[config.mk]
export PLATFORM = asap7
export DESIGN_NAME = if_fetch_unit
export DESIGN_NICKNAME = d
export VERILOG_FILES = /design/src/rtl/if_fetch_unit.sv
export SDC_FILE = /design/constraint.sdc
export NUM_CORES = 1
export LEC_CHECK = 0
export ABC_AREA = 0
export BUFFER_PORTS_ARGS = -buffer_cell BUFx2_ASAP7_75t_R
export CAP_MARGIN = 25
export CELL_PAD_IN_SITES_DETAIL_PLACEMENT = 1
export CELL_PAD_IN_SITES_GLOBAL_PLACEMENT = 1
export CORE_MARGIN = 1.5
export CORE_UTILIZATION = 35
export CORNER = BC
export DETAILED_ROUTE_END_ITERATION = 10
export MAX_ROUTING_LAYER = M5
export PLACE_DENSITY = 0.71
export RECOVER_POWER = 100
export SYNTH_ARGS = -nofsm -noshare
export SYNTH_HDL_FRONTEND = slang
export SYNTH_SLANG_ARGS = --single-unit
[constraint.sdc]
# times in ps, capacitances in fF
create_clock -name clk -period 220 [get_ports clk]
set_input_delay 44 -clock clk [delete_from_list [all_inputs] [get_ports clk]]
set_output_delay 44 -clock clk [all_outputs]
set_load 1 [all_outputs]
[src/rtl/if_fetch_unit.sv]
// rtl/if_fetch_unit.sv - instruction-fetch front end with credit-limited in-order fetch
// PC tags ride a queue alongside requests and are paired with responses into the decode buffer.
module if_fetch_unit #(
  parameter logic [31:0] RESET_PC = 32'h0000_0000,
  parameter int          DEPTH    = 2
) (
  input  logic        clk,
  input  logic        rst,
  input  logic        start,
  input  logic [31:0] next_pc,
  input  logic        pipelineFlush,
  output logic [31:0] curr_pc,
  output logic        imem_req,
  output logic [31:0] imem_addr,
  input  logic        imem_ready,
  input  logic        imem_rvalid,
  input  logic [31:0] imem_rdata,
  output logic        if_valid,
  output logic [31:0] if_pc,
  output logic [31:0] if_inst,
  input  logic        id_ready,
  output logic        protocol_err
);
  localparam int AW = $clog2(DEPTH);
  localparam int CW = $clog2(DEPTH) + 1;

  typedef enum logic [1:0] {IDLE = 2'd0, RUN = 2'd1, DRAIN = 2'd2} state_t;

  state_t         state_q, state_d;
  logic [31:0]    pc_q, pc_d;
  logic [CW-1:0]  out_q, out_d, disc_q, disc_d, buf_cnt_q, buf_cnt_d;
  logic [AW-1:0]  tag_wr_q, tag_rd_q, buf_wr_q, buf_rd_q;
  logic [31:0]    tag_mem  [DEPTH];
  logic [31:0]    buf_pc   [DEPTH];
  logic [31:0]    buf_inst [DEPTH];
  logic [31:0]    last_pc_q, last_inst_q;
  logic           perr_q;
  logic           req_acc, rsp, rsp_keep, pop;
  logic [CW:0]    credit_used;

  // Credit covers both in-flight requests and buffered results, so the buffer never overflows.
  assign credit_used = {1'b0, out_q} + {1'b0, buf_cnt_q};
  assign imem_req    = (state_q == RUN) && start && !pipelineFlush &&
                       (credit_used < (CW+1)'(DEPTH));
  assign imem_addr   = pc_q;
  assign curr_pc     = pc_q;
  assign req_acc     = imem_req && imem_ready;
  assign rsp         = imem_rvalid && (out_q != '0);
  assign rsp_keep    = rsp && (disc_q == '0) && !pipelineFlush;
  assign if_valid    = (buf_cnt_q != '0) && !pipelineFlush;
  assign pop         = if_valid && id_ready;
  assign if_pc       = if_valid ? buf_pc[buf_rd_q]   : last_pc_q;
  assign if_inst     = if_valid ? buf_inst[buf_rd_q] : last_inst_q;
  assign protocol_err = perr_q;

  always_comb begin
    state_d   = state_q;
    pc_d      = pc_q;
    disc_d    = disc_q;
    out_d     = out_q + CW'(req_acc) - CW'(rsp);
    buf_cnt_d = buf_cnt_q + CW'(rsp_keep) - CW'(pop);
    if (rsp && (disc_q != '0)) disc_d = disc_q - 1'b1;
    if (req_acc) pc_d = next_pc;
    unique case (state_q)
      IDLE:    if (start) state_d = RUN;
      RUN:     if (!start) state_d = IDLE;
      DRAIN:   if (disc_d == '0) state_d = RUN;
      default: state_d = IDLE;
    endcase
    if (pipelineFlush) begin
      pc_d      = next_pc;
      buf_cnt_d = '0;
      disc_d    = out_q - CW'(rsp);
      if (disc_d != '0) state_d = DRAIN;
      else if (start)   state_d = RUN;
      else              state_d = IDLE;
    end
  end

  always_ff @(posedge clk) begin
    if (rst) begin
      state_q     <= IDLE;
      pc_q        <= RESET_PC;
      out_q       <= '0;
      disc_q      <= '0;
      buf_cnt_q   <= '0;
      tag_wr_q    <= '0;
      tag_rd_q    <= '0;
      buf_wr_q    <= '0;
      buf_rd_q    <= '0;
      last_pc_q   <= '0;
      last_inst_q <= '0;
      perr_q      <= 1'b0;
    end else begin
      state_q   <= state_d;
      pc_q      <= pc_d;
      out_q     <= out_d;
      disc_q    <= disc_d;
      buf_cnt_q <= buf_cnt_d;
      if (req_acc) tag_wr_q <= tag_wr_q + 1'b1;
      if (rsp)     tag_rd_q <= tag_rd_q + 1'b1;
      if (pipelineFlush) begin
        buf_wr_q <= '0;
        buf_rd_q <= '0;
      end else begin
        if (rsp_keep) buf_wr_q <= buf_wr_q + 1'b1;
        if (pop)      buf_rd_q <= buf_rd_q + 1'b1;
      end
      if (if_valid) begin
        last_pc_q   <= buf_pc[buf_rd_q];
        last_inst_q <= buf_inst[buf_rd_q];
      end
      if (imem_rvalid && (out_q == '0)) perr_q <= 1'b1;
    end
  end

  always_ff @(posedge clk) begin
    if (req_acc) tag_mem[tag_wr_q] <= pc_q;
    if (rsp_keep) begin
      buf_pc[buf_wr_q]   <= tag_mem[tag_rd_q];
      buf_inst[buf_wr_q] <= imem_rdata;
    end
  end
endmodule
==> metrics.txt, run 1 <==
highest attainable clock frequency 3.551 GHz; portion of synthesized cell area occupied by the leading cell type between 40% and 50%; Endpoint, Worst Hold buf_inst[1][7]$_DFFE_PP_; worst IR drop on VDD between 0.007 and 0.008 V; post-synthesis instance area roughly 190 um^2; setup skew after layout 6.196 ps; Commonest cells post-synth DFFHQNx1, INVx1, NAND2x1; Syn Nets 1552; first-pass iteration count of the detailed router 3; final critical path time including I/O delays and setup between 200 and 300 ps; Hold Path Stages 3; fraction of layout cells with a size suffix above 1 approximately 48%; global routing usage summed across all routing layers 9.150%; initial detailed-routing violation count approximately 230; violated checks setup timing; Chip Height approximately 26 um; kind of cell adding the most delay to the critical path buffers and inverters; RSZ-0062 raised after global routing true; length of routed M4 wiring 265 um; clock sinks slightly above 300; Seq/Total Area, Yosys 46.20%; prevailing post-synth register cell DFFHQNx1; synth top area cells DFFHQNx1, NAND2x1, AO21x2, OA211x2, NOR2x1; mean routed wirelength per cell approximately 2.2 um; startpoint of the lowest-slack register-to-register path buf_cnt_q[0]$_SDFF_PP0_; endpoint required time on the critical path 176 ps; switching part of the total power 25.27%; maximum cell stage delay along the critical path between 50 and 60 ps; HPWL reported at the end of detailed placement between 2 and 3 mm; register bit total from synthesis approximately 300; largest net degree at the start of global routing 65; cells along the critical path BUFx12f -> BUFx12f -> BUFx12f -> NAND2x1 -> OA211x2 -> AO21x1 -> BUFx3; Reg2Reg Depth 8; worst slew margin relative to its limit between 40% and 50%; effective utilization at floorplan a little over a third; endpoint of the lowest-slack register-to-register path curr_pc[7]$_SDFFE_PP0P_; vias after detailed routing around 12000; via/cell ratio approximately 6.5; remaining design rule violation count 0; switching pwr around 1.3 mW; Core ar. 541.7 um^2; number of hold violations in the final report 0; Critical Path AT around 240 ps; Synth async-reset ratio 0%; M2 wire length between 1.5 and 2 mm; Die Outline Area 695.6 um^2; insertion delay of the later-clocked pin in the worst-skew pair 67 ps; slowest stage cell, crit path DFFHQNx3; GRT overflow 0; number of antenna-violating nets in the routed design 0; max capacitance violation total 0; number of port buffers 201; number of buffers on the longest clock path 3; average cell area after synthesis between 0.1 and 0.15 um^2; routability congestion estimate from global placement between 0.6 and 0.7; M3 wire length between 1.5 and 2 mm; Crit. End Element output pin; ant diodes 0; cell type with the highest occurrence count on the critical path BUFx12f; number of buffers and inverters on the critical path 4; setup slack of the most critical reg-to-reg path roughly 2.1 ps; path class of the lowest-slack min-delay path in -> reg; Synth-to-Final Area Change 18.08%; cell area after placement around 210 um^2; library cell occupying the most area in the post-synthesis netlist DFFHQNx1; number of cells produced by synthesis 1481; CTS tree built; vias in the first global route around 12000; cell-internal power roughly 3.8 mW; setup ws final -61.64 ps; period utilisation layout 128.0%; Final Cell Area around 230 um^2; Combinational Power Share 15.3%; total of warnings raised by yosys 1; Post-Place Setup Slack -8.532 ps; Lkg Pwr roughly 170 nW; fill count approximately 3300; Final Net Count 1809; htree depth 1; distinct cell type count of the synthesized netlist 23; Critical Setup Path Class reg -> out; clock-pin transition on the worst setup and hold timing paths roughly 15 ps; DIE WIDTH 26.38 um; Cell Rows 86; wire length of the first global-routing pass 6.434 mm; count of final max-slew check failures 0; final setup violation count 66; sequential power share a little over half; total wire length after detailed routing between 4 and 5 mm; Hold Crit Start imem_rdata[7]; kind of start point of the critical path flip-flop; Root Driver BUFx8; outcome complete, but fails checks; pin slew with the least headroom to its limit ~190 ps; critical path depth 7; Pwr Density 22470 mW/mm^2; number of I/O pins roughly 200; Clock power frac ~32%; number of buffers inserted during clock tree synthesis 18; top fanout value on the critical path 8; count leader, synth DFFHQNx1
-- how the worst max path moves through the flow --
stage | startpoint | end | slack, ps
final | flip-flop | if_pc[27] | -62
after global routing | flip-flop | if_pc[29] | -71
after CTS | flip-flop | if_inst[29] | -59
after detailed placement | pipelineFlush | if_pc[10] | -9
after global placement | pipelineFlush | if_pc[8] | -9
after floorplan | buf_cnt_q[0]$_SDFF_PP0_ | if_inst[10] | 16
-- placed cells by master, fill, tap and decap left out --
cell type,n
OR2x2,2
NOR2x1,131
OA21x2,70
DFFHQNx1,301
DFFHQNx3,1
NOR2x2,2
INVx2,1
AO21x2,131
NAND2x2,10
AND2x2,107
BUFx4f,4
INVx6,1
BUFx12,1
OR4x1,5
INVx5,4
BUFx16f,19
BUFx24,2
AND4x2,1
INVx3,3
OAI21x1,2
INVx1,205
NAND2x1,154
AOI21x1,35
BUFx3,97
XNOR2x2,4
OA31x2,1
AND4x1,4
AO21x1,74
BUFx12f,11
OR3x1,3
AND3x1,4
BUFx8,3
DFFHQNx2,1
BUFx2,217
OA211x2,99
BUFx6f,39
-- registers in the layout, summed over array words and instances (netlist names), 2 cells and up, named ones only --
signal	flops
buf_cnt_q	2
buf_inst	64
buf_pc	64
curr_pc	32
disc_q	2
last_inst_q	32
last_pc_q	32
out_q	2
state_q	2
tag_mem	64
-- layout make-up --
class,instances,area [um^2],area share [%]
Sequential cell,303,88.40,39.14
Multi-Input combinational cell,839,81.58,36.12
Timing Repair Buffer,369,34.44,15.25
Inverter,207,9.142,4.048
Clock buffer,24,6.634,2.938
Tap cell,172,5.016,2.221
Clock inverter,7,0.6269,0.2776
-- cells by family after synthesis --
logic type             count (synthesis)  share of synthesized area [%]
buffers and inverters                339                          11.47
flip-flops                           303                          46.20
AO/OA/AOI/OAI                        412                          22.51
XOR/XNOR                               4                         0.3354
AND/OR/NAND/NOR                      423                          19.49
-- per-stage QoR --
stage | power (mW) | setup TNS [ps] | util (%) | hold WS, ps | std cells
after floorplan | 3.322 | 0 | - | 36.53 | 1481
after global placement | 3.449 | -141.6 | 38.23 | 37.30 | 1794
after detailed placement | 3.462 | -137.3 | 38.23 | 37.62 | 1794
after CTS | 5.097 | -3627 | 40.99 | 0.9213 | 1906
after global routing | 5.215 | -4352 | 41.69 | 0.3877 | 1921
final | 5.075 | -3646 | 41.69 | 4.973 | 1921
-- worst min-delay path, cell delays in order --
cell    delay, ps
BUFx2          11
BUFx2          13
AO21x2         16
-- power by group through the flow --
stage | logic (mW) | clock network [mW] | registers (mW)
after floorplan | 0.620 | 0 | 2.70
after global placement | 0.726 | 0 | 2.72
after detailed placement | 0.736 | 0 | 2.73
after CTS | 0.770 | 1.67 | 2.66
after global routing | 0.817 | 1.73 | 2.67
final | 0.774 | 1.64 | 2.66
-- what timing repair did --
item,4_1_cts,5_1_grt
hold buffers,73,2
gates resized for setup,56,63
endpoints found under the hold margin,100,3
pin swaps,4,23
endpoints found under the setup margin,66,73
gates cloned,4,7
setup buffers,4,7
-- metal layers --
| layer | share of wire (%) | vias to the layer above | track usage (%) |
|---|---|---|---|
| M6 | 0 | 0 | - |
| M4 | 6.2 | 105 | 1.993 |
| M7 | 0 | - | - |
| M2 | 45 | 6711 | 16.84 |
| M5 | 2.9 | 0 | 1.526 |
| M3 | 46 | 424 | 13.84 |
| M1 | - | 5166 | - |
(Power assumes the default switching activity.)
==> run 2: changes to the inputs <==
--- a/config.mk
+++ b/config.mk
@@ -13,6 +13,7 @@
 export CORE_MARGIN = 1.5
 export CORE_UTILIZATION = 35
 export CORNER = BC
+export CTS_BUF_LIST = BUFx8_ASAP7_75t_R
 export DETAILED_ROUTE_END_ITERATION = 10
 export MAX_ROUTING_LAYER = M5
 export PLACE_DENSITY = 0.71
==> run 2 against run 1 <==
  * The run still ends with setup timing unresolved
  * Cell count up 1.4%
  * Via count up 1.1%
  * Non-clock buffer count down 4
  * Largest power group unchanged
  * Register-to-register slack better by 5 ps
  * Critical path depth unchanged
  * Cell area up 0.57%
  * Core utilization up 0.24 points
  * Flip-flop and latch count unchanged
==> metrics.txt, run 2 (synthesized netlist as in run 1, its figures left out) <==
number of buffers inserted during clock tree synthesis 38 (+20); outcome complete, but fails checks; Critical Setup Path Class reg -> out; effective utilization at floorplan 35.31% (unchanged); first-pass iteration count of the detailed router 4 (+1); Endpoint, Worst Hold buf_inst[0][31]$_DFFE_PP_; Core ar. 541.7 um^2 (unchanged); HPWL reported at the end of detailed placement 2.926 mm (unchanged); period utilisation layout 126.0% (-2.0 points); routability congestion estimate from global placement 0.6055 (unchanged); cell area after placement 207.1 um^2 (unchanged); Die Outline Area 695.6 um^2 (unchanged); clock sinks 303 (unchanged); Chip Height 26.38 um (unchanged); Pwr Density 22650 mW/mm^2 (+0.81%); htree depth 2 (+1); CTS tree built; insertion delay of the later-clocked pin in the worst-skew pair 63 ps (-4 ps); length of routed M4 wiring 291 um (+9.8%); most common library cell in the layout ignoring fill and taps DFFHQNx1; wire length of the first global-routing pass 6.503 mm (+1.1%); number of I/O pins 202 (unchanged); Critical Path AT 233 ps (-4 ps); max capacitance violation total 0 (unchanged); highest attainable clock frequency 3.606 GHz (+1.6%); violated checks setup timing; Root Driver BUFx8; RSZ-0062 raised after global routing true; worst IR drop on VDD 0.005366 V (-28%); number of hold violations in the final report 0 (unchanged); pin slew with the least headroom to its limit 131.4 ps (-57.63 ps); largest net degree at the start of global routing 65 (unchanged); mean routed wirelength per cell 2.218 um (+0.12%); number of port buffers 201 (unchanged); setup ws final -57.29 ps (+4.346 ps); Synth-to-Final Area Change 18.75%; fraction of layout cells with a size suffix above 1 47.64% (+0.12 points); count of final max-slew check failures 0 (unchanged); via/cell ratio 6.438 (-0.31%); top fanout value on the critical path 5 (-3); number of antenna-violating nets in the routed design 0 (unchanged); Post-Place Setup Slack -8.532 ps (unchanged); worst slew margin relative to its limit 58.95% (+18 points); Crit. End Element output pin; clock-pin transition on the worst setup and hold timing paths 12 ps (-2 ps); vias in the first global route 12430 (+1.5%); global routing usage summed across all routing layers 9.328% (+0.18 points); vias after detailed routing 12540 (+1.1%); total wire length after detailed routing 4.321 mm (+1.5%); M2 wire length 1.927 mm (+0.16%); final setup violation count 65 (-1.5%); setup slack of the most critical reg-to-reg path 7 ps (+5 ps); endpoint required time on the critical path 176 ps (about the same); uppermost metal layer occupied by signal nets M5; setup skew after layout 4.478 ps (-1.718 ps); path class of the lowest-slack min-delay path in -> reg; Final Cell Area 227.1 um^2 (+0.57%); fill count 3282 (+0.030%); ant diodes 0 (unchanged); Lkg Pwr 167.2 nW (+0.27%); leading registers by flop count buf_inst x64, buf_pc x64, tag_mem x64; kind of start point of the critical path flip-flop; final critical path time including I/O delays and setup 277.3 ps (-4.346 ps); remaining design rule violation count 0 (unchanged); DIE WIDTH 26.38 um (unchanged); M3 wire length 1.962 mm (+1.0%); most used cells in the layout excluding fill and tap cells DFFHQNx1, BUFx2, INVx1, NAND2x1; Final Net Count 1825 (+0.88%); Hold Crit Start imem_rdata[31]; total negative slack -3274 ps (+372.2 ps); Hold Path Stages 3 (unchanged); endpoint of the lowest-slack register-to-register path buf_inst[0][0]$_DFFE_PP_; number of buffers on the longest clock path 3 (unchanged); overall power 5.145 mW (+1.4%); startpoint of the lowest-slack register-to-register path out_q[1]$_SDFF_PP0_; Reg2Reg Depth 7 (-1); GRT overflow 0 (unchanged); Cell Rows 86 (unchanged); initial detailed-routing violation count 204 (-13%)
[run 2: cell count changes in the layout (fill, tap and decap cells not counted), moves of 2 or more]
| cell | before | now |
|---|---|---|
| INVx3 | 3 | 1 |
| BUFx3 | 97 | 81 |
| INVx2 | 1 | 4 |
| INVx5 | 4 | 1 |
| BUFx6f | 39 | 37 |
| BUFx2 | 217 | 225 |
| BUFx8 | 3 | 47 |
| BUFx16f | 19 | 3 |
| INVx1 | 205 | 217 |
[run 2: how the worst max path moves through the flow]
| stage | from | end | slack [ps] | depth (start not counted) |
|---|---|---|---|---|
| 2_1_floorplan | buf_cnt_q[0]$_SDFF_PP0_ | if_inst[10] | 16 | 7 |
| 3_3_place_gp | pipelineFlush | if_pc[8] | -9 | 7 |
| 3_5_place_dp | pipelineFlush | if_pc[10] | -9 | 7 |
| 4_1_cts | buf_cnt_q[1]$_SDFF_PP0_ | if_inst[30] | -56 | 6 |
| 5_1_grt | flip-flop | if_inst[21] | -66 | 7 |
| 6_report | flip-flop | if_inst[21] | -57 | 7 |
[run 2: area by class of cell]
class | instances | area (um^2) | share of cell area (%)
Sequential cell | 303 | 88.40 | 38.92
Multi-Input combinational cell | 839 | 81.58 | 35.92
Timing Repair Buffer | 365 | 34.18 | 15.05
Inverter | 207 | 9.127 | 4.019
Clock buffer | 46 | 8.048 | 3.544
Tap cell | 172 | 5.016 | 2.208
Clock inverter | 16 | 0.7727 | 0.3402
[run 2: routing by layer]
layer | up-vias | global-route usage, %
M7 | - | -
M6 | 0 | -
M5 | 0 | 1.830
M4 | 128 | 2.505
M3 | 430 | 13.75
M2 | 6774 | 16.93
M1 | 5209 | -
[run 2: worst max-delay path, stage by stage (launching register included)]
cell      delay (ps)
DFFHQNx3          53
BUFx12f           18
BUFx12f           14
BUFx6f            15
NAND2x1            6
OA211x2           27
AO21x1            19
BUFx3             15
[run 2: what timing repair did]
item | CTS | global route
hold buffers | 66 | 0
gates resized for setup | 57 | 41
endpoints found under the setup margin | 66 | 76
hold endpoints to repair | 99 | 0
gates cloned | 4 | 9
setup buffers | 8 | 7
pin swaps | 4 | 30
[run 2: power breakdown]
group | internal [mW] | total (mW) | leakage, nW | switching, mW
clock | 0.958 | 1.70 | 7.34 | 0.747
combinational | 0.476 | 0.774 | 115 | 0.298
sequential | 2.46 | 2.67 | 45.2 | 0.208
[run 2: per-stage QoR]
stage / hold slack, ps / std cells / util [%]
3_3_place_gp: 37.30 / 1794 / 38.23
3_5_place_dp: 37.62 / 1794 / 38.23
5_1_grt: 2.455 / 1948 / 41.93
4_1_cts: 2.860 / 1934 / 41.25
6_report: 7.613 / 1948 / 41.93
2_1_floorplan: 36.53 / 1481 / -
